<file path="src/rtl/gmii_pkg.sv">
// gmii_pkg: GMII framing constants and TX state encoding shared by the TX framer and RX checker
package gmii_pkg;
  localparam logic [7:0]  GMII_PREAMBLE  = 8'h55;
  localparam logic [7:0]  GMII_SFD       = 8'hD5;
  localparam logic [31:0] CRC32_POLY_REF = 32'hEDB88320;
  localparam logic [31:0] CRC32_INIT     = 32'hFFFFFFFF;
  typedef enum logic [2:0] {IDLE, PREAMBLE, SFD, DATA, PAD, FCS, IFG} tx_state_t;
endpackage

</file>
<file path="src/rtl/crc32_d8.sv">
// crc32_d8: one-byte step of the reflected Ethernet CRC-32, LSB of the byte first
module crc32_d8
  import gmii_pkg::*;
(
  input  logic [31:0] i_crc,
  input  logic [7:0]  i_data,
  output logic [31:0] o_crc
);
  always_comb begin
    o_crc = i_crc ^ {24'h0, i_data};
    for (int i = 0; i < 8; i++) o_crc = (o_crc >> 1) ^ (o_crc[0] ? CRC32_POLY_REF : 32'h0);
  end
endmodule

</file>
<file path="src/rtl/gmii_tx_framer.sv">
// gmii_tx_framer: wraps a valid/ready byte stream into a padded, FCS-terminated GMII frame
// Outputs are registered from the current state, so TXD trails the state by one cycle.
module gmii_tx_framer
  import gmii_pkg::*;
#(
  parameter int MIN_FRAME = 60,
  parameter int IFG_BYTES = 12
) (
  input  logic        i_tclk,
  input  logic        i_arstn,
  input  logic [7:0]  i_s_data,
  input  logic        i_s_valid,
  input  logic        i_s_last,
  output logic        o_s_ready,
  output logic [7:0]  o_txd,
  output logic        o_txen,
  output logic        o_txer,
  output logic        o_busy,
  output logic [15:0] o_frame_cnt,
  output logic [15:0] o_underrun_cnt
);
  localparam logic [10:0] MIN_LEN = 11'(MIN_FRAME);
  localparam logic [10:0] IFG_LEN = 11'(IFG_BYTES);
  tx_state_t   r_state, w_state;
  logic [1:0]  r_sync;
  logic [10:0] r_cnt, w_cnt, w_cnt_inc;
  logic [31:0] r_crc, w_crc, w_crc_upd;
  logic [7:0]  w_txd, w_crc_byte;
  logic        w_txen, w_txer, w_frame_inc;
  crc32_d8 u_crc (.i_crc(r_crc), .i_data(w_crc_byte), .o_crc(w_crc_upd));
  assign w_crc_byte = (r_state == PAD) ? 8'h00 : i_s_data;
  assign w_cnt_inc  = &r_cnt ? r_cnt : r_cnt + 11'd1;
  assign o_s_ready  = r_state == DATA;
  assign o_busy     = r_state != IDLE;
  always_ff @(posedge i_tclk or negedge i_arstn) begin
    if (!i_arstn) begin
      r_sync         <= 2'b00;
      r_state        <= IDLE;
      r_cnt          <= '0;
      r_crc          <= CRC32_INIT;
      o_txd          <= 8'h00;
      o_txen         <= 1'b0;
      o_txer         <= 1'b0;
      o_frame_cnt    <= '0;
      o_underrun_cnt <= '0;
    end else begin
      r_sync  <= {r_sync[0], 1'b1};
      r_state <= w_state;
      r_cnt   <= w_cnt;
      r_crc   <= w_crc;
      o_txd   <= w_txd;
      o_txen  <= w_txen;
      o_txer  <= w_txer;
      if (w_frame_inc) o_frame_cnt <= o_frame_cnt + 16'd1;
      // counted as the error byte leaves, i.e. alongside the first TXEN-low cycle
      if (o_txer) o_underrun_cnt <= o_underrun_cnt + 16'd1;
    end
  end
  always_comb begin
    w_state     = r_state;
    w_cnt       = w_cnt_inc;
    w_crc       = r_crc;
    w_txd       = 8'h00;
    w_txen      = 1'b1;
    w_txer      = 1'b0;
    w_frame_inc = 1'b0;
    case (r_state)
      IDLE: begin
        w_txen  = i_s_valid && r_sync[1];
        w_txd   = w_txen ? GMII_PREAMBLE : 8'h00;
        w_state = w_txen ? PREAMBLE : IDLE;
        w_cnt   = '0;
        w_crc   = CRC32_INIT;
      end
      PREAMBLE: begin
        w_txd   = GMII_PREAMBLE;
        w_state = (r_cnt == 11'd5) ? SFD : PREAMBLE;
      end
      SFD: begin
        w_txd   = GMII_SFD;
        w_state = DATA;
        w_cnt   = '0;
      end
      DATA: begin
        w_txer = !i_s_valid;
        w_txd  = i_s_valid ? i_s_data : 8'h00;
        w_crc  = i_s_valid ? w_crc_upd : r_crc;
        if (!i_s_valid) begin
          w_state = IFG;
          w_cnt   = '0;
        end else if (i_s_last) begin
          w_state = (w_cnt_inc < MIN_LEN) ? PAD : FCS;
          w_cnt   = (w_cnt_inc < MIN_LEN) ? w_cnt_inc : '0;
        end
      end
      PAD: begin
        w_crc   = w_crc_upd;
        w_state = (w_cnt_inc == MIN_LEN) ? FCS : PAD;
        w_cnt   = (w_cnt_inc == MIN_LEN) ? '0 : w_cnt_inc;
      end
      FCS: begin
        w_txd       = ~r_crc[7:0];
        w_crc       = {8'h00, r_crc[31:8]};
        w_frame_inc = r_cnt == 11'd3;
        w_state     = w_frame_inc ? IFG : FCS;
        w_cnt       = w_frame_inc ? '0 : w_cnt_inc;
      end
      IFG: begin
        w_txen  = 1'b0;
        w_state = (r_cnt == IFG_LEN) ? IDLE : IFG;
      end
      default: begin
        w_txen  = 1'b0;
        w_state = IDLE;
      end
    endcase
  end
endmodule

</file>
<file path="config.mk">
export PLATFORM = ihp-sg13g2
export DESIGN_NAME = gmii_tx_framer
export DESIGN_NICKNAME = d
export VERILOG_FILES = /design/src/rtl/gmii_pkg.sv /design/src/rtl/crc32_d8.sv /design/src/rtl/gmii_tx_framer.sv
export SDC_FILE = /design/constraint.sdc
export NUM_CORES = 1
export LEC_CHECK = 0
export BUFFER_PORTS_ARGS = -buffer_cell sg13g2_buf_2
export CAP_MARGIN = 20
export CELL_PAD_IN_SITES_DETAIL_PLACEMENT = 0
export CELL_PAD_IN_SITES_GLOBAL_PLACEMENT = 1
export CORE_MARGIN = 18
export CORE_UTILIZATION = 48
export CTS_CLUSTER_DIAMETER = 50
export DETAILED_ROUTE_END_ITERATION = 8
export GPL_TIMING_DRIVEN = 0
export PLACE_DENSITY_LB_ADDON = 0.2
export SETUP_SLACK_MARGIN = 0.15
export SLEW_MARGIN = 20
export SYNTH_ARGS = -nofsm -noshare
export SYNTH_HDL_FRONTEND = slang
export SYNTH_HIERARCHICAL = 1
export SYNTH_SLANG_ARGS = --single-unit
</file>
<file path="constraint.sdc">
create_clock -name i_tclk -period 2.57 [get_ports i_tclk]
set_input_delay 0.3855 -clock i_tclk [delete_from_list [all_inputs] [get_ports i_tclk]]
set_output_delay 0.3855 -clock i_tclk [all_outputs]
set_load 0.02 [all_outputs]
</file>
<file path="ihp-sg13g2_excerpts/config.mk">
# Excerpt of ihp-sg13g2/config.mk
# A value set with ?= is a default, which the design's own settings replace.
export DONT_USE_CELLS += \
sg13g2_lgcp_1 \
sg13g2_sighold \
sg13g2_slgcp_1 \
sg13g2_dfrbp_2
export MIN_ROUTING_LAYER    ?= Metal2
export MAX_ROUTING_LAYER    ?= Metal5
</file>
<file path="ihp-sg13g2_excerpts/tech.lef">
# Excerpt of ihp-sg13g2/lef/sg13g2_tech.lef
LAYER Metal2
  TYPE ROUTING ;
  DIRECTION VERTICAL ;
  PITCH 0.48 ;
  WIDTH 0.20 ;
END Metal2
LAYER Metal3
  TYPE ROUTING ;
  DIRECTION HORIZONTAL ;
  PITCH 0.42 ;
  WIDTH 0.20 ;
END Metal3
LAYER Metal4
  TYPE ROUTING ;
  DIRECTION VERTICAL ;
  PITCH 0.48 ;
  WIDTH 0.20 ;
END Metal4
LAYER Metal5
  TYPE ROUTING ;
  DIRECTION HORIZONTAL ;
  PITCH 0.42 ;
  WIDTH 0.20 ;
END Metal5
# Excerpt of ihp-sg13g2/lef/sg13g2_stdcell.lef
SITE CoreSite
  CLASS CORE ;
  SIZE 0.48 BY 3.78 ;
END CoreSite
</file>
<file path="ihp-sg13g2_excerpts/setRC.tcl">
# Excerpt of ihp-sg13g2/setRC.tcl
# kohm/um and pF/um, for estimates until the routed wires are extracted.
set_layer_rc -layer Metal2 -resistance 2.53519E-03 -capacitance 1.69121E-04
set_layer_rc -layer Metal3 -resistance 1.54329E-03 -capacitance 1.82832E-04
set_layer_rc -layer Metal4 -resistance 6.31424E-04 -capacitance 1.66454E-04
set_layer_rc -layer Metal5 -resistance 6.84051E-04 -capacitance 8.57431E-05
set_wire_rc -signal -resistance 2.07259E-03 -capacitance 1.73072E-04
set_wire_rc -clock -resistance 2.48603E-03 -capacitance 1.44812E-04
</file>
<file path="ihp-sg13g2_excerpts/cells.lib">
/* Parts of the Liberty data used for synthesis and timing (excerpt, values as in the source).
   Cells: for some kinds of gate, the type with the most total area after synthesis (run 1). It also
   covers part of the worst setup path after synthesis (run 1). Some of that path's arcs have their
   delay table, with only the index points near the path's slews and loads. Of an arc's conditions,
   only those that set its delay on the path are kept. Everything else is left out. */
/* ihp-sg13g2/lib/sg13g2_stdcell_typ_1p20V_25C.lib */
library (sg13g2_stdcell_typ_1p20V_25C) {
  delay_model : table_lookup;
  capacitive_load_unit (1,pf);
  leakage_power_unit : "1pW";
  time_unit : "1ns";
  voltage_unit : "1V";
  nom_temperature : 25;
  nom_voltage : 1.2;
  operating_conditions (sg13g2_stdcell_typ_1p20V_25C) {
    process : 1;
    temperature : 25;
    voltage : 1.2;
  }
  lu_table_template (TIMING_DELAY_7x7ds1) {
    variable_1 : input_net_transition;
    variable_2 : total_output_net_capacitance;
  }
  cell (sg13g2_and2_1) {
    area : 9.072;
    cell_leakage_power : 137.61;
    pin (X) {
      direction : "output";
      function : "(A*B)";
    }
    pin (A) {
      direction : "input";
      capacitance : 0.00254256;
    }
    pin (B) {
      direction : "input";
      capacitance : 0.00253612;
    }
  }
  cell (sg13g2_buf_8) {
    area : 23.5872;
    pin (X) {
      direction : "output";
      function : "A";
      timing () {
        related_pin : "A";
        timing_sense : positive_unate;
        timing_type : combinational;
        cell_fall (TIMING_DELAY_7x7ds1) {
          index_1 ("0.0186, 0.0966");
          index_2 ("0.001, 0.1872");
          values ( \
            "0.0630408, 0.128584", \
            "0.100198, 0.166951" \
          );
        }
      }
    }
    pin (A) {
      direction : "input";
      capacitance : 0.00856578;
    }
  }
  cell (sg13g2_dfrbpq_1) {
    area : 48.9888;
    cell_leakage_power : 510.516;
    pin (Q) {
      direction : "output";
      function : "IQ";
    }
    pin (CLK) {
      direction : "input";
      capacitance : 0.00276968;
    }
    pin (D) {
      direction : "input";
      capacitance : 0.00141962;
    }
    pin (RESET_B) {
      direction : "input";
      capacitance : 0.00508666;
    }
    ff (IQ,IQN) {
      clear : "RESET_B'";
      clocked_on : "CLK";
      next_state : "D";
    }
  }
  cell (sg13g2_mux2_1) {
    area : 18.144;
    pin (X) {
      direction : "output";
      function : "(!S*A0)+(S*A1)";
      timing () {
        related_pin : "A0";
        timing_sense : positive_unate;
        timing_type : combinational;
        cell_fall (TIMING_DELAY_7x7ds1) {
          index_1 ("0.0186, 0.0966, 0.174");
          index_2 ("0.001, 0.0234");
          values ( \
            "0.0971854, 0.171616", \
            "0.128783, 0.204304", \
            "0.152721, 0.23051" \
          );
        }
      }
    }
    pin (A0) {
      direction : "input";
      capacitance : 0.00278055;
    }
    pin (A1) {
      direction : "input";
      capacitance : 0.00288461;
    }
    pin (S) {
      direction : "input";
      capacitance : 0.00505031;
    }
  }
  cell (sg13g2_nand2_1) {
    area : 7.2576;
    cell_leakage_power : 81.2456;
    pin (Y) {
      direction : "output";
      function : "!(A*B)";
    }
    pin (A) {
      direction : "input";
      capacitance : 0.00288593;
    }
    pin (B) {
      direction : "input";
      capacitance : 0.00297812;
    }
  }
  cell (sg13g2_nand2b_1) {
    area : 9.072;
    pin (Y) {
      direction : "output";
      function : "!(!A_N*B)";
      timing () {
        related_pin : "A_N";
        timing_sense : positive_unate;
        timing_type : combinational;
        cell_fall (TIMING_DELAY_7x7ds1) {
          index_1 ("0.0186, 0.0966, 0.174");
          index_2 ("0.001, 0.0234, 0.039");
          values ( \
            "0.0626503, 0.158686, 0.222765", \
            "0.0948581, 0.191487, 0.25572", \
            "0.11484, 0.211766, 0.276001" \
          );
        }
      }
    }
    pin (A_N) {
      direction : "input";
      capacitance : 0.00224218;
    }
    pin (B) {
      direction : "input";
      capacitance : 0.00302537;
    }
  }
  cell (sg13g2_nor2_1) {
    area : 7.2576;
    pin (Y) {
      direction : "output";
      function : "!(A+B)";
      timing () {
        related_pin : "B";
        timing_sense : negative_unate;
        timing_type : combinational;
        cell_rise (TIMING_DELAY_7x7ds1) {
          index_1 ("0.0186, 0.0966, 0.174");
          index_2 ("0.001, 0.0234");
          values ( \
            "0.0354437, 0.167884", \
            "0.0583183, 0.203188", \
            "0.0706742, 0.236449" \
          );
        }
      }
    }
    pin (A) {
      direction : "input";
      capacitance : 0.00304068;
    }
    pin (B) {
      direction : "input";
      capacitance : 0.00291906;
    }
  }
  cell (sg13g2_o21ai_1) {
    area : 9.072;
    cell_leakage_power : 126.64;
    pin (Y) {
      direction : "output";
      function : "!((A1+A2)*B1)";
    }
    pin (A1) {
      direction : "input";
      capacitance : 0.00337155;
    }
    pin (A2) {
      direction : "input";
      capacitance : 0.0033406;
    }
    pin (B1) {
      direction : "input";
      capacitance : 0.00320963;
    }
  }
  cell (sg13g2_xnor2_1) {
    area : 14.5152;
    cell_leakage_power : 194.767;
    pin (Y) {
      direction : "output";
      function : "!(A^B)";
    }
    pin (A) {
      direction : "input";
      capacitance : 0.00562179;
    }
    pin (B) {
      direction : "input";
      capacitance : 0.00508831;
    }
  }
  cell (sg13g2_xor2_1) {
    area : 14.5152;
    pin (X) {
      direction : "output";
      function : "(A^B)";
      timing () {
        related_pin : "B";
        timing_sense : positive_unate;
        timing_type : combinational;
        when : "!A";
        cell_rise (TIMING_DELAY_7x7ds1) {
          index_1 ("0.0966, 0.174");
          index_2 ("0.001, 0.0234");
          values ( \
            "0.106176, 0.236836", \
            "0.127468, 0.258204" \
          );
        }
      }
    }
    pin (A) {
      direction : "input";
      capacitance : 0.00574527;
    }
    pin (B) {
      direction : "input";
      capacitance : 0.00513561;
    }
  }
}
</file>
== Use of the excerpt's cells after synthesis (run 1) ==
{| class="wikitable"
|+ Instances and area
! cell type !! number !! area (sq um)
|-
| dfrbpq_1 || 90 || 4409.0
|-
| xnor2_1 || 95 || 1378.9
|-
| o21ai_1 || 58 || 526.2
|-
| nand2_1 || 46 || 333.8
|-
| and2_1 || 33 || 299.4
|-
| xor2_1 || 12 || 174.2
|-
| mux2_1 || 9 || 163.3
|-
| nor2_1 || 14 || 101.6
|-
| buf_8 || 3 || 70.8
|-
| nand2b_1 || 2 || 18.1
|-
| other types (24) || 184 || 1676.1
|-
| all cells || 546 || 9151.5
|}

== Slew, load and delay along the worst setup path after synthesis (run 1) ==
OpenSTA, ideal clock, no wires.

* Path type: register to register
* Clock arrival at the launching flip-flop: 0.0000 ns

{| class="wikitable"
|+ Arcs
! cell type !! pins !! edge in and out !! slew at the input (ns) !! fanout !! load capacitance (pF) !! arc delay (ns)
|-
| dfrbpq_1 || CLK->Q || rise->fall || 0.0000 || 1 || 0.0084 || 0.1635
|-
| buf_8 || A->X || fall->fall || 0.0358 || 10 || 0.0277 || 0.0806
|-
| nand2b_1 || A_N->Y || fall->fall || 0.0265 || 2 || 0.0057 || 0.0860
|-
| nor2_1 || B->Y || fall->rise || 0.0481 || 2 || 0.0046 || 0.0664
|-
| buf_1 || A->X || rise->rise || 0.0620 || 10 || 0.0301 || 0.1528
|-
| nor2b_1 || A->Y || rise->fall || 0.1307 || 1 || 0.0051 || 0.0639
|-
| xnor2_1 || B->Y || fall->rise || 0.0438 || 6 || 0.0312 || 0.2369
|-
| xnor2_1 || B->Y || rise->rise || 0.2831 || 5 || 0.0280 || 0.3216
|-
| xnor2_1 || A->Y || rise->rise || 0.2884 || 2 || 0.0108 || 0.1885
|-
| xnor2_1 || B->Y || rise->rise || 0.1448 || 2 || 0.0103 || 0.1494
|-
| xor2_1 || B->X || rise->rise || 0.1379 || 1 || 0.0035 || 0.1319
|-
| o21ai_1 || A1->Y || rise->fall || 0.0795 || 1 || 0.0027 || 0.0752
|-
| mux2_1 || A0->X || fall->fall || 0.0555 || 1 || 0.0014 || 0.1136
|}

* Data arrival time: 1.8304 ns
* Required time: 2.4481 ns
* Path slack: 0.6178 ns

==> flow_results.xml, run 1 <==
<?xml version="1.0" encoding="UTF-8"?>
<metrics>
  <group name="worst_hold_path">
    <metric name="worstHoldPathType" unit="">reg2reg</metric>
  </group>
  <group name="placed_design">
    <metric name="gp_congestion" unit="">0.518</metric>
    <metric name="count_of_port_buffers_added_during_placement" unit="">54</metric>
    <metric name="dp_hpwl" unit="µm">12200</metric>
  </group>
  <group name="die">
    <metric name="tapcell.inserted" unit="">0</metric>
    <metric name="die_width" unit="µm">174</metric>
    <metric name="core-area" unit="mm²">0.0187</metric>
    <metric name="io_pins" unit="">56</metric>
    <metric name="die_height" unit="µm">174</metric>
    <metric name="floorplan.rows" unit="">36</metric>
    <metric name="fp.dieArea" unit="mm²">0.0303</metric>
    <metric name="initial_core_util" unit="">0.488</metric>
  </group>
  <group name="critical_path">
    <metric name="critPathMaxFanout" unit="">8</metric>
    <metric name="arrival" unit="ns">2.40</metric>
    <metric name="worstReg2RegStart" unit="">r_state[0]$_DFFE_PN0P_</metric>
    <metric name="worst_setup_path_startpoint" unit="">r_state[0]$_DFFE_PN0P_</metric>
    <metric name="startpoint_type" unit="">register</metric>
    <metric name="setup.worst_path.class" unit="">reg2reg</metric>
    <metric name="timing.critical_path.to_type" unit="">register</metric>
    <metric name="reg2reg_setup_slack" unit="ns">0.40</metric>
    <metric name="worst-endpoint-required" unit="ns">2.79</metric>
    <metric name="reg2reg_to" unit="">r_crc[19]$_DFFE_PN1P_</metric>
    <metric name="r2r_cells" unit="">14</metric>
    <metric name="worst_setup_path_endpoint" unit="">r_crc[19]$_DFFE_PN1P_</metric>
  </group>
  <group name="sta">
    <metric name="final-max-slew-violation-count" unit="">0</metric>
    <metric name="final.hold.worst_slack" unit="ns">0.194</metric>
    <metric name="min_period" unit="ns">2.17</metric>
    <metric name="fin_skew" unit="ns">0.00186</metric>
    <metric name="fanout_violations" unit="">1</metric>
    <metric name="layout_worst_path_cycle_share" unit="">0.846</metric>
    <metric name="worstMarginPinSlew" unit="ns">0.597</metric>
    <metric name="max_freq" unit="MHz">460</metric>
    <metric name="final_hold_viol_count" unit="">0</metric>
    <metric name="setup_viol_count_final" unit="">0</metric>
    <metric name="grt_setup_unrepaired" unit="">no</metric>
    <metric name="worst_slew_margin_rel" unit="">0.762</metric>
  </group>
  <group name="global_routing">
    <metric name="grt_pass1_wl" unit="µm">26500</metric>
    <metric name="maximum_number_of_pins_on_one_net_before_global_route_repair" unit="">17</metric>
    <metric name="groute.usage.overall" unit="">0.0757</metric>
    <metric name="initial_antenna_violation_count" unit="">0</metric>
    <metric name="grt_pass1_vias" unit="">4024</metric>
    <metric name="globalRouteOverflowTotal" unit="">0</metric>
  </group>
  <group name="cts">
    <metric name="cts_inserted_buffers" unit="">17</metric>
    <metric name="cts_tree" unit="">built</metric>
    <metric name="total_number_of_clock_tree_sinks" unit="">90</metric>
    <metric name="clk_pin_slew_worst_paths" unit="ns">0.04</metric>
    <metric name="htreeDepth" unit="">4</metric>
    <metric name="clk_latency" unit="ns">0.34</metric>
    <metric name="cts_buffer_depth" unit="">2</metric>
    <metric name="post_cts_resize_count" unit="">0</metric>
    <metric name="root_driver" unit="">sg13g2_buf_4</metric>
  </group>
  <group name="synth">
    <metric name="syn-cell-area" unit="mm²">0.00915</metric>
    <metric name="synth-seq-area-share" unit="">0.482</metric>
    <metric name="ys_types" unit="">34</metric>
    <metric name="synthesis.area_per_instance" unit="µm²">16.8</metric>
    <metric name="netlist_instances" unit="">546</metric>
    <metric name="synth_seq_cells" unit="">90</metric>
    <metric name="synthesis.nets" unit="">558</metric>
    <metric name="ys_warn_count" unit="">4</metric>
  </group>
  <group name="detailed_routing">
    <metric name="remaining_drc_errors" unit="">0</metric>
    <metric name="final_antenna_net_count" unit="">0</metric>
    <metric name="post_drt_wl_per_cell" unit="µm">24.4</metric>
    <metric name="detail_route.iter0.violations" unit="">164</metric>
    <metric name="metal2_length" unit="µm">8450</metric>
    <metric name="metal4RoutedLength" unit="µm">220</metric>
    <metric name="routed_wl_metal3" unit="µm">7780</metric>
    <metric name="routed_via_density" unit="">5.80</metric>
    <metric name="drt_pre_antenna_iters" unit="">4</metric>
    <metric name="postRouteWirelength" unit="µm">16500</metric>
    <metric name="routed-via-count" unit="">3918</metric>
  </group>
  <group name="outcome">
    <metric name="failed_checks" unit="">max-fanout violations</metric>
    <metric name="status" unit="">finished with violations</metric>
  </group>
  <group name="power_and_ir_drop">
    <metric name="p_total" unit="mW">6.13</metric>
    <metric name="power_density_over_cell_area" unit="mW/mm²">587</metric>
    <metric name="peakVddDrop" unit="mV">13.5</metric>
    <metric name="power_leakage" unit="nW">571</metric>
  </group>
  <group name="cells_and_area">
    <metric name="drive_gt1_frac" unit="">0.139</metric>
    <metric name="layout-area-overhead-vs-synth" unit="%">14.2</metric>
    <metric name="insertedDiodeCount" unit="">0</metric>
    <metric name="num-nets-final" unit="">683</metric>
    <metric name="mostFrequentLayoutCell" unit="">sg13g2_xnor2_1</metric>
    <metric name="mostFrequentLayoutCells" unit="">95 x sg13g2_xnor2_1, 90 x sg13g2_dfrbpq_1, 69 x sg13g2_buf_2</metric>
    <metric name="fillCellCount" unit="">1067</metric>
  </group>
  <group name="job">
    <metric name="cap_violations" unit="">0</metric>
  </group>
</metrics>
synthesized netlist by cell type (all sizes together):
cell | instances | area [µm²]
a22oi | 10 | 108
and4 | 8 | 118
nand3 | 19 | 172
nor3 | 5 | 45.4
nor4 | 4 | 54.4
o21ai | 58 | 526
xnor2 | 95 | 1380
buf | 35 | 365
or2 | 4 | 36.3
nand2 | 46 | 334
xor2 | 12 | 174
nand2b | 2 | 18.1
nand3b | 2 | 25.4
a21oi | 15 | 136
or4 | 1 | 14.5
mux2 | 9 | 163
and3 | 5 | 63.5
nor2 | 14 | 102
a221oi | 3 | 43.5
tiehi | 1 | 7.26
dfrbpq | 90 | 4410
a21o | 3 | 38.1
or3 | 2 | 27.2
and2 | 33 | 299
nand4 | 11 | 120
inv | 45 | 245
nor2b | 14 | 127
worst max-delay path, cell delays in order, from the launching register on:
cell	delay, ns
sg13g2_dfrbpq_1	0.18
sg13g2_buf_8	0.07
sg13g2_nand2b_1	0.10
sg13g2_nor2_1	0.09
sg13g2_buf_1	0.12
sg13g2_buf_1	0.19
sg13g2_nor2b_1	0.08
sg13g2_xnor2_1	0.27
sg13g2_xnor2_1	0.16
sg13g2_buf_2	0.13
sg13g2_xnor2_1	0.21
sg13g2_xnor2_1	0.16
sg13g2_xnor2_1	0.12
sg13g2_and2_1	0.11
sg13g2_o21ai_1	0.06
power breakdown:
part | switching, mW | internal, mW | total, mW
registers | 0.131 | 2.38 | 2.51
logic | 1.50 | 1.29 | 2.79
clock network | 0.356 | 0.477 | 0.834
worst min path at each step:
stage / startpoint / to / cells after the start
after global routing: r_sync[0]$_DFF_PN0_ / r_sync[1]$_DFF_PN0_ / 0
final: r_sync[0]$_DFF_PN0_ / r_sync[1]$_DFF_PN0_ / 0
after CTS: r_sync[0]$_DFF_PN0_ / r_sync[1]$_DFF_PN0_ / 0
after floorplan: r_sync[0]$_DFF_PN0_ / r_sync[1]$_DFF_PN0_ / 0
after detailed placement: r_sync[0]$_DFF_PN0_ / r_sync[1]$_DFF_PN0_ / 0
after global placement: r_sync[0]$_DFF_PN0_ / r_sync[1]$_DFF_PN0_ / 0
layout make-up:
cell class	instances	area, µm²	share of cell area
tie	1	7.26	0.000694
sequential	90	4410	0.422
timing repair buffer	106	878	0.0840
multi-input combinational	375	4130	0.395
clock buffer	17	392	0.0375
inverter	45	245	0.0234
clock inverter	6	32.7	0.00312
buffer	35	365	0.0349
registers in the layout, indices dropped and copies added, names as in the netlist:
name / flops
r_crc: 32
r_sync: 2
r_cnt: 11
o_txen: 1
o_txer: 1
o_txd: 8
o_underrun_cnt: 16
r_state: 3
o_frame_cnt: 16
what timing repair did:
item | 4_1_cts | 5_1_grt
endpoints found under the setup margin | 9 | 13
setup buffers | 8 | 15
hold buffers | 0 | 0
pin swaps | 4 | 6
layer usage:
layer / part of all wire / track usage
Metal5: 0 / 0
Metal4: 0.013 / 0.000298
Metal3: 0.47 / 0.126
Metal2: 0.51 / 0.183
through the flow:
stage               std cells  instance area (µm²)   util  setup slack, ns  TNS, ns
detailed placement        629                 9850  0.526          -0.0795   -0.227
finish                    675                10500  0.558            0.395        0
CTS                       660                10300  0.552            0.163        0
global placement          600                 9640  0.514          -0.0493   -0.101
global route              675                10500  0.558            0.227        0
floorplan                 546                 9150      -            0.618        0
cell families (layout without fill, tap and decap cells):
| logic type | count (synthesis) | after routing | share of synthesized area |
|---|---|---|---|
| simple gates | 170 | 170 | 0.170 |
| xor+xnor | 107 | 107 | 0.170 |
| flops | 90 | 90 | 0.482 |
| compound gates | 89 | 89 | 0.0931 |
| buf+inv | 80 | 209 | 0.0666 |
| mux | 9 | 9 | 0.0178 |
| other cells | 1 | 1 | 0.000793 |
Power figures use the tool's default switching activity.
==> run 2: changes to the inputs <==
--- a/config.mk
+++ b/config.mk
@@ -5,12 +5,13 @@
 export SDC_FILE = /design/constraint.sdc
 export NUM_CORES = 1
 export LEC_CHECK = 0
+export ABC_AREA = 1
 export BUFFER_PORTS_ARGS = -buffer_cell sg13g2_buf_2
 export CAP_MARGIN = 20
 export CELL_PAD_IN_SITES_DETAIL_PLACEMENT = 0
 export CELL_PAD_IN_SITES_GLOBAL_PLACEMENT = 1
 export CORE_MARGIN = 18
-export CORE_UTILIZATION = 48
+export CORE_UTILIZATION = 42
 export CTS_CLUSTER_DIAMETER = 50
 export DETAILED_ROUTE_END_ITERATION = 8
 export GPL_TIMING_DRIVEN = 0
==> constraint.sdc (replaced) <==
create_clock -name i_tclk -period 1.8 [get_ports i_tclk]
set_input_delay 0.27 -clock i_tclk [delete_from_list [all_inputs] [get_ports i_tclk]]
set_output_delay 0.27 -clock i_tclk [all_outputs]
set_load 0.02 [all_outputs]
==> run 2 against run 1 <==
Effect of this change: largest power group unchanged; count of clock-buffer cells in the layout grew 9; die area increased by 10%; the run still ends with max-fanout violations unresolved; synthesized area shrank 1.4%; non-clock buffer count increased by 55; global-route usage grew 0.66 points; sequential share of layout area decreased by 4.1 points; routed wire length is 23% higher; clock power rose by 150%; flip-flop and latch count unchanged.
==> flow_results.xml, run 2 <==
<?xml version="1.0" encoding="UTF-8"?>
<metrics>
  <group name="sta">
    <metric name="final-max-slew-violation-count" unit="">0</metric>
    <metric name="min_period" unit="ns">1.72</metric>
    <metric name="worstMarginPinSlew" unit="ns">0.284</metric>
    <metric name="layout_worst_path_cycle_share" unit="">0.956</metric>
    <metric name="fanout_violations" unit="">1</metric>
    <metric name="fin_skew" unit="ns">0.0120</metric>
    <metric name="max_freq" unit="MHz">581</metric>
    <metric name="final_hold_viol_count" unit="">0</metric>
    <metric name="grt_setup_unrepaired" unit="">yes</metric>
    <metric name="worst_slew_margin_rel" unit="">0.887</metric>
    <metric name="smallest_setup_slack_after_layout" unit="ns">0.0787</metric>
    <metric name="setup_viol_count_final" unit="">0</metric>
  </group>
  <group name="worst_hold_path">
    <metric name="min-delay-start" unit="">i_s_data[3]</metric>
    <metric name="whs_path_depth" unit="">3</metric>
    <metric name="min_to" unit="">o_txd[3]$_DFF_PN0_</metric>
    <metric name="worstHoldPathType" unit="">in2reg</metric>
  </group>
  <group name="power_and_ir_drop">
    <metric name="power_density_over_cell_area" unit="mW/mm²">923</metric>
    <metric name="p_total" unit="mW">10.7</metric>
    <metric name="p_comb_frac" unit="">0.475</metric>
    <metric name="power.sequential.fraction" unit="">0.334</metric>
    <metric name="power_frac_clock" unit="">0.191</metric>
    <metric name="reported_net_switching_power" unit="mW">3.63</metric>
    <metric name="internal_power" unit="mW">7.10</metric>
    <metric name="netSwitchingFraction" unit="">0.338</metric>
    <metric name="power_leakage" unit="nW">652</metric>
    <metric name="peakVddDrop" unit="mV">18.9</metric>
  </group>
  <group name="synth">
    <metric name="synth_top_area_share" unit="">0.489</metric>
    <metric name="yosys.cell_count.top_type" unit="">sg13g2_nand2_1</metric>
    <metric name="synthesis.area_per_instance" unit="µm²">15.7</metric>
    <metric name="ys_warn_count" unit="">4</metric>
    <metric name="ys_dominant_reg_cell" unit="">sg13g2_dfrbpq_1</metric>
    <metric name="synth_seq_cells" unit="">90</metric>
    <metric name="ys_types" unit="">31</metric>
    <metric name="synth_top_area_cell" unit="">sg13g2_dfrbpq_1</metric>
    <metric name="synthesis.nets" unit="">588</metric>
    <metric name="post_synth_most_frequent_cells" unit="">96 x sg13g2_nand2_1, 90 x sg13g2_dfrbpq_1, 78 x sg13g2_xnor2_1</metric>
    <metric name="synth-seq-area-share" unit="">0.489</metric>
    <metric name="synthTopCellsByArea" unit="">sg13g2_dfrbpq_1 49%, sg13g2_xnor2_1 13%, sg13g2_nand2_1 7.7%</metric>
    <metric name="netlist_instances" unit="">576</metric>
    <metric name="syn-cell-area" unit="mm²">0.00902</metric>
  </group>
  <group name="detailed_routing">
    <metric name="postRouteWirelength" unit="µm">20300</metric>
    <metric name="routed-via-count" unit="">4599</metric>
    <metric name="drt_pre_antenna_iters" unit="">4</metric>
    <metric name="routed_via_density" unit="">5.84</metric>
    <metric name="detail_route.iter0.violations" unit="">304</metric>
    <metric name="final_antenna_net_count" unit="">0</metric>
    <metric name="remaining_drc_errors" unit="">0</metric>
    <metric name="post_drt_wl_per_cell" unit="µm">25.7</metric>
  </group>
  <group name="placed_design">
    <metric name="gp_congestion" unit="">0.474</metric>
    <metric name="count_of_port_buffers_added_during_placement" unit="">55</metric>
    <metric name="dp_hpwl" unit="µm">14600</metric>
    <metric name="dpl_cell_area" unit="mm²">0.00979</metric>
    <metric name="placement.setup.worst_slack" unit="ns">-0.624</metric>
    <metric name="placed_cells_incl_taps" unit="">663</metric>
  </group>
  <group name="die">
    <metric name="io_pins" unit="">56</metric>
    <metric name="die_width" unit="µm">183</metric>
    <metric name="tapcell.inserted" unit="">0</metric>
    <metric name="die_height" unit="µm">183</metric>
    <metric name="core-area" unit="mm²">0.0210</metric>
    <metric name="floorplan.rows" unit="">38</metric>
    <metric name="fp.dieArea" unit="mm²">0.0333</metric>
    <metric name="initial_core_util" unit="">0.430</metric>
  </group>
  <group name="cells_and_area">
    <metric name="max_flop_register" unit="">r_crc</metric>
    <metric name="mostFrequentLayoutCells" unit="">115 x sg13g2_buf_1, 84 x sg13g2_nand2_1, 80 x sg13g2_dfrbpq_1</metric>
    <metric name="fin_area" unit="mm²">0.0116</metric>
    <metric name="layout_top_registers" unit="">r_crc x32, o_frame_cnt x16, o_underrun_cnt x16</metric>
    <metric name="insertedDiodeCount" unit="">0</metric>
    <metric name="finish.cell_count_without_fillers" unit="">788</metric>
    <metric name="number_of_flip_flops_under_the_largest_register_name" unit="">32</metric>
    <metric name="num-nets-final" unit="">787</metric>
    <metric name="layout-area-overhead-vs-synth" unit="%">28.9</metric>
    <metric name="drive_gt1_frac" unit="">0.211</metric>
    <metric name="mostFrequentLayoutCell" unit="">sg13g2_buf_1</metric>
  </group>
  <group name="critical_path">
    <metric name="reg2reg_setup_slack" unit="ns">0.08</metric>
    <metric name="startpoint_type" unit="">register</metric>
    <metric name="reg2reg_to" unit="">r_crc[23]$_DFFE_PN1P_</metric>
    <metric name="timing.critical_path.to_type" unit="">register</metric>
    <metric name="critPathMaxFanout" unit="">7</metric>
    <metric name="worst-endpoint-required" unit="ns">1.97</metric>
    <metric name="arrival" unit="ns">1.89</metric>
    <metric name="setup.worst_path.class" unit="">reg2reg</metric>
    <metric name="worstReg2RegStart" unit="">r_state[0]$_DFFE_PN0P_</metric>
    <metric name="r2r_cells" unit="">18</metric>
  </group>
  <group name="global_routing">
    <metric name="grt_pass1_wl" unit="µm">31000</metric>
    <metric name="maximum_number_of_pins_on_one_net_before_global_route_repair" unit="">17</metric>
    <metric name="initial_antenna_violation_count" unit="">0</metric>
    <metric name="globalRouteOverflowTotal" unit="">0</metric>
    <metric name="groute.usage.overall" unit="">0.0824</metric>
    <metric name="grt_pass1_vias" unit="">4476</metric>
  </group>
  <group name="cts">
    <metric name="cts_buffer_depth" unit="">2</metric>
    <metric name="cts_tree" unit="">built</metric>
    <metric name="cts_inserted_buffers" unit="">17</metric>
    <metric name="total_number_of_clock_tree_sinks" unit="">90</metric>
    <metric name="clk_latency" unit="ns">0.30</metric>
    <metric name="clk_pin_slew_worst_paths" unit="ns">0.03</metric>
    <metric name="htreeDepth" unit="">4</metric>
    <metric name="root_driver" unit="">sg13g2_buf_8</metric>
    <metric name="holdBufCountCts" unit="">0</metric>
  </group>
  <group name="outcome">
    <metric name="status" unit="">finished with violations</metric>
    <metric name="failed_checks" unit="">max-fanout violations</metric>
  </group>
  <group name="job">
    <metric name="cap_violations" unit="">0</metric>
  </group>
</metrics>
run 2: logic make-up after synthesis:
| kind of cell | count (synthesis) | synth area share |
|---|---|---|
| and+or+nand+nor | 212 | 0.197 |
| other | 1 | 0.000805 |
| xor gates and xnor gates | 102 | 0.164 |
| DFF | 90 | 0.489 |
| AOI/OAI and AO/OA | 89 | 0.0952 |
| buffers and inverters | 82 | 0.0545 |
run 2: worst max-delay path by stage:
| stage | from | to | slack (ns) | cells after the start |
|---|---|---|---|---|
| 2_1_floorplan | r_state[1]$_DFFE_PN0P_ | r_crc[19]$_DFFE_PN1P_ | 0.15 | 12 |
| 3_3_place_gp | r_state[1]$_DFFE_PN0P_ | r_crc[19]$_DFFE_PN1P_ | -0.44 | 12 |
| 3_5_place_dp | r_state[1]$_DFFE_PN0P_ | r_crc[19]$_DFFE_PN1P_ | -0.62 | 16 |
| 4_1_cts | r_state[2]$_DFFE_PN0P_ | r_crc[19]$_DFFE_PN1P_ | 0.10 | 15 |
| 5_1_grt | r_state[0]$_DFFE_PN0P_ | r_crc[19]$_DFFE_PN1P_ | -0.05 | 19 |
| 6_report | r_state[0]$_DFFE_PN0P_ | r_crc[23]$_DFFE_PN1P_ | 0.08 | 18 |
run 2: through the flow:
step / hold slack [ns] / TNS, ns / util
finish: 0.143 / 0 / 0.555
detailed placement: 0.187 / -6.53 / 0.467
global placement: 0.187 / -3.30 / 0.456
floorplan: 0.184 / 0 / -
CTS: 0.127 / 0 / 0.527
global route: 0.127 / -0.185 / 0.555
run 2: power by group through the flow:
| stage | registers, mW | logic, mW | clock network, mW |
|---|---|---|---|
| after floorplan | 3.65 | 3.00 | 0 |
| after global placement | 3.60 | 3.98 | 0 |
| after detailed placement | 3.61 | 4.15 | 0 |
| after CTS | 3.58 | 4.65 | 2.08 |
| after global routing | 3.61 | 5.54 | 2.16 |
| final | 3.58 | 5.11 | 2.05 |
run 2: worst max-delay path: stages (launching register included):
cell	delay (ns)
sg13g2_dfrbpq_2	0.19
sg13g2_nor2_2	0.07
sg13g2_nand2_2	0.08
sg13g2_inv_4	0.04
sg13g2_buf_16	0.07
sg13g2_nor2b_2	0.03
sg13g2_xnor2_1	0.09
sg13g2_buf_2	0.11
sg13g2_buf_2	0.09
sg13g2_nand2_2	0.03
sg13g2_nand2_2	0.09
sg13g2_buf_8	0.10
sg13g2_xnor2_1	0.14
sg13g2_nand2_1	0.11
sg13g2_nand3_1	0.06
sg13g2_nand2_1	0.06
sg13g2_a22oi_1	0.10
sg13g2_nand2_1	0.08
sg13g2_o21ai_1	0.04
run 2: per-layer routing:
layer | routed length, µm | vias to the layer above | share of wire | GRT usage
Metal2 | 11300 | 2138 | 0.56 | 0.218
Metal3 | 8360 | 113 | 0.41 | 0.122
Metal1 | - | 2348 | - | -
Metal5 | 0 | - | 0 | 0
Metal4 | 610 | 0 | 0.030 | 0
run 2: area by class of cell:
type,instances,area [µm²]
multi-input combinational,403,4230
buffer,16,140
clock buffer,26,815
timing repair buffer,180,1600
inverter,66,377
fill,1184,9330
sequential,90,4430
clock inverter,6,32.7
tie,1,7.26
run 2: repair_timing:
| item | CTS | global route |
|---|---|---|
| setup endpoints to repair | 51 | 58 |
| pin swaps | 21 | 47 |
| resized for setup | 21 | 48 |
| setup buffers | 38 | 55 |
==> run 3: changes to the inputs <==
--- a/config.mk
+++ b/config.mk
@@ -14,8 +14,8 @@
 export CORE_UTILIZATION = 42
 export CTS_CLUSTER_DIAMETER = 50
 export DETAILED_ROUTE_END_ITERATION = 8
-export GPL_TIMING_DRIVEN = 0
 export PLACE_DENSITY_LB_ADDON = 0.2
+export REMOVE_ABC_BUFFERS = 1
 export SETUP_SLACK_MARGIN = 0.15
 export SLEW_MARGIN = 20
 export SYNTH_ARGS = -nofsm -noshare
==> run 3 against run 2 <==
Effect of this change: the flow still finishes with violations (max-fanout violations); combinational power is 4.9% lower; register-to-register slack better by 0.09 ns; utilization is 2.1 points lower; routed wire length is 13% lower; via count is 7.3% lower; flip-flop and latch count stayed put; critical path depth is 2 lower; highest routed layer unchanged.
==> flow_results.xml, run 3 (synthesized netlist as in run 2, its figures left out) <==
<?xml version="1.0" encoding="UTF-8"?>
<metrics>
  <group name="outcome">
    <metric name="status" unit="">finished with violations</metric>
    <metric name="failed_checks" unit="">max-fanout violations</metric>
  </group>
  <group name="cells_and_area">
    <metric name="layout-area-overhead-vs-synth" unit="%">24.1</metric>
    <metric name="insertedDiodeCount" unit="">0</metric>
    <metric name="layout_top_registers" unit="">r_crc x32, o_frame_cnt x16, o_underrun_cnt x16</metric>
    <metric name="reg_area" unit="mm²">0.00441</metric>
    <metric name="fillCellCount" unit="">1185</metric>
    <metric name="multi_input_comb_area" unit="mm²">0.00422</metric>
    <metric name="drive_gt1_frac" unit="">0.195</metric>
    <metric name="max_flop_register" unit="">r_crc</metric>
    <metric name="mostFrequentLayoutCells" unit="">87 x sg13g2_dfrbpq_1, 82 x sg13g2_nand2_1, 81 x sg13g2_buf_1</metric>
    <metric name="mostFrequentLayoutCell" unit="">sg13g2_dfrbpq_1</metric>
    <metric name="number_of_flip_flops_under_the_largest_register_name" unit="">32</metric>
    <metric name="num-nets-final" unit="">753</metric>
  </group>
  <group name="sta">
    <metric name="final-max-slew-violation-count" unit="">0</metric>
    <metric name="setup_viol_count_final" unit="">0</metric>
    <metric name="final_hold_viol_count" unit="">0</metric>
    <metric name="smallest_setup_slack_after_layout" unit="ns">0.172</metric>
    <metric name="fanout_violations" unit="">1</metric>
    <metric name="final_layout_setup_total_negative_slack" unit="ns">0</metric>
    <metric name="layout_worst_path_cycle_share" unit="">0.904</metric>
    <metric name="fin_skew" unit="ns">0.00643</metric>
    <metric name="min_period" unit="ns">1.63</metric>
    <metric name="grt_setup_unrepaired" unit="">yes</metric>
    <metric name="max_freq" unit="MHz">614</metric>
    <metric name="worstMarginPinSlew" unit="ns">0.274</metric>
    <metric name="worst_slew_margin_rel" unit="">0.891</metric>
  </group>
  <group name="die">
    <metric name="io_pins" unit="">56</metric>
    <metric name="die_width" unit="µm">183</metric>
    <metric name="core-area" unit="mm²">0.0210</metric>
    <metric name="initial_core_util" unit="">0.430</metric>
    <metric name="tapcell.inserted" unit="">0</metric>
    <metric name="fp.dieArea" unit="mm²">0.0333</metric>
    <metric name="floorplan.rows" unit="">38</metric>
    <metric name="die_height" unit="µm">183</metric>
  </group>
  <group name="detailed_routing">
    <metric name="final_antenna_net_count" unit="">0</metric>
    <metric name="post_drt_wl_per_cell" unit="µm">23.5</metric>
    <metric name="metal4RoutedLength" unit="µm">388</metric>
    <metric name="drt_pre_antenna_iters" unit="">4</metric>
    <metric name="remaining_drc_errors" unit="">0</metric>
    <metric name="routed_via_density" unit="">5.72</metric>
    <metric name="routed_wl_metal3" unit="µm">7480</metric>
    <metric name="metal2_length" unit="µm">9670</metric>
    <metric name="postRouteWirelength" unit="µm">17500</metric>
    <metric name="detail_route.iter0.violations" unit="">205</metric>
    <metric name="routed-via-count" unit="">4265</metric>
  </group>
  <group name="cts">
    <metric name="clk_latency" unit="ns">0.30</metric>
    <metric name="root_driver" unit="">sg13g2_buf_8</metric>
    <metric name="cts_inserted_buffers" unit="">17</metric>
    <metric name="cts_buffer_depth" unit="">2</metric>
    <metric name="htreeDepth" unit="">4</metric>
    <metric name="total_number_of_clock_tree_sinks" unit="">90</metric>
    <metric name="holdBufCountCts" unit="">0</metric>
    <metric name="cts_tree" unit="">built</metric>
    <metric name="clk_pin_slew_worst_paths" unit="ns">0.03</metric>
  </group>
  <group name="power_and_ir_drop">
    <metric name="peakVddDrop" unit="mV">21.0</metric>
    <metric name="power_density_over_cell_area" unit="mW/mm²">930</metric>
    <metric name="power_leakage" unit="nW">679</metric>
  </group>
  <group name="placed_design">
    <metric name="count_of_port_buffers_added_during_placement" unit="">55</metric>
    <metric name="gp_congestion" unit="">0.464</metric>
    <metric name="dp_hpwl" unit="µm">13100</metric>
    <metric name="placement.setup.worst_slack" unit="ns">-0.0612</metric>
  </group>
  <group name="critical_path">
    <metric name="max_stage_delay" unit="ns">0.19</metric>
    <metric name="timing.critical_path.to_type" unit="">register</metric>
    <metric name="reg2reg_setup_slack" unit="ns">0.17</metric>
    <metric name="r2r_cells" unit="">16</metric>
    <metric name="critPathMaxFanout" unit="">6</metric>
    <metric name="setup.worst_path.class" unit="">reg2reg</metric>
    <metric name="worst_setup_path_startpoint" unit="">r_state[0]$_DFFE_PN0P_</metric>
    <metric name="startpoint_type" unit="">register</metric>
    <metric name="reg2reg_to" unit="">r_crc[23]$_DFFE_PN1P_</metric>
    <metric name="arrival" unit="ns">1.80</metric>
    <metric name="worst_path_max_delay_cell" unit="">sg13g2_dfrbpq_2</metric>
    <metric name="worstReg2RegStart" unit="">r_state[0]$_DFFE_PN0P_</metric>
    <metric name="worst-endpoint-required" unit="ns">1.97</metric>
    <metric name="worst_setup_path_endpoint" unit="">r_crc[23]$_DFFE_PN1P_</metric>
    <metric name="worstPathCellList" unit="">nor2_2 &gt; nand2_2 &gt; inv_4 &gt; buf_8 &gt; nor2b_2 &gt; xor2_1 &gt; buf_1 &gt; nand2_1 &gt; nand2_2 &gt; xnor2_1 &gt; nand2_1 &gt; nand3_1 &gt; nand2_2 &gt; a22oi_1 &gt; nand2_1 &gt; o21ai_1</metric>
  </group>
  <group name="global_routing">
    <metric name="globalRouteOverflowTotal" unit="">0</metric>
    <metric name="grt_pass1_wl" unit="µm">27500</metric>
    <metric name="groute.usage.overall" unit="">0.0720</metric>
    <metric name="maximum_number_of_pins_on_one_net_before_global_route_repair" unit="">17</metric>
    <metric name="initial_antenna_violation_count" unit="">0</metric>
    <metric name="grt_pass1_vias" unit="">4265</metric>
  </group>
  <group name="job">
    <metric name="cap_violations" unit="">0</metric>
  </group>
  <group name="worst_hold_path">
    <metric name="worstHoldPathType" unit="">in2reg</metric>
  </group>
</metrics>
## run 3: final cells by class
cell class                      count  share of cell area
Clock buffer                       17              0.0669
Clock inverter                      6             0.00292
Inverter                           66              0.0334
Multi-Input combinational cell    403               0.377
Sequential cell                    90               0.394
Tie cell                            1            0.000648
Timing Repair Buffer              162               0.125
## run 3: repair_timing
action,4_1_cts,5_1_grt
setup endpoints to repair,19,55
pin swaps,11,27
gates resized for setup,15,29
gates cloned,0,0
setup buffers,16,31
## run 3: worst max-delay path: cells and delay by family (launching register included)
family	cells	cell delay [ns]
AO/OA/AOI/OAI	2	0.14
XOR/XNOR	2	0.32
buffers and inverters	3	0.23
flip-flops	1	0.19
AND/OR/NAND/NOR	9	0.60
## run 3: worst min path at each step
| stage | start | endpoint | cells after the start |
|---|---|---|---|
| 2_1_floorplan | r_sync[0]$_DFF_PN0_ | r_sync[1]$_DFF_PN0_ | 0 |
| 4_1_cts | i_s_valid | o_txer$_DFF_PN0_ | 2 |
| 3_5_place_dp | r_sync[0]$_DFF_PN0_ | r_sync[1]$_DFF_PN0_ | 0 |
| 6_report | i_s_data[5] | o_txd[5]$_DFF_PN0_ | 3 |
| 5_1_grt | i_s_data[5] | o_txd[5]$_DFF_PN0_ | 3 |
| 3_3_place_gp | r_sync[0]$_DFF_PN0_ | r_sync[1]$_DFF_PN0_ | 0 |
## run 3: power by group
part / total [mW] / internal [mW] / switching, mW
clock: 1.97 / 1.34 / 0.627
combinational: 4.86 / 2.13 / 2.72
sequential: 3.58 / 3.46 / 0.128
total: 10.4 / 6.93 / 3.48
## run 3: metal layers
layer,part of all wire,GRT usage,vias to the layer above
Metal5,0,0,-
Metal4,0.022,0.000675,0
Metal3,0.43,0.110,78
Metal2,0.55,0.186,1923
Metal1,-,-,2264
## run 3: stage by stage
stage / total power, mW / std cells / instance area, µm² / utilization / hold slack, ns
2_1_floorplan: 6.57 / 560 / 8900 / - / 0.184
3_3_place_gp: 7.73 / 675 / 9850 / 0.470 / 0.186
3_5_place_dp: 7.76 / 675 / 9850 / 0.470 / 0.189
4_1_cts: 10.0 / 714 / 10800 / 0.517 / 0.124
5_1_grt: 11.0 / 745 / 11200 / 0.534 / 0.145
6_report: 10.4 / 745 / 11200 / 0.534 / 0.155
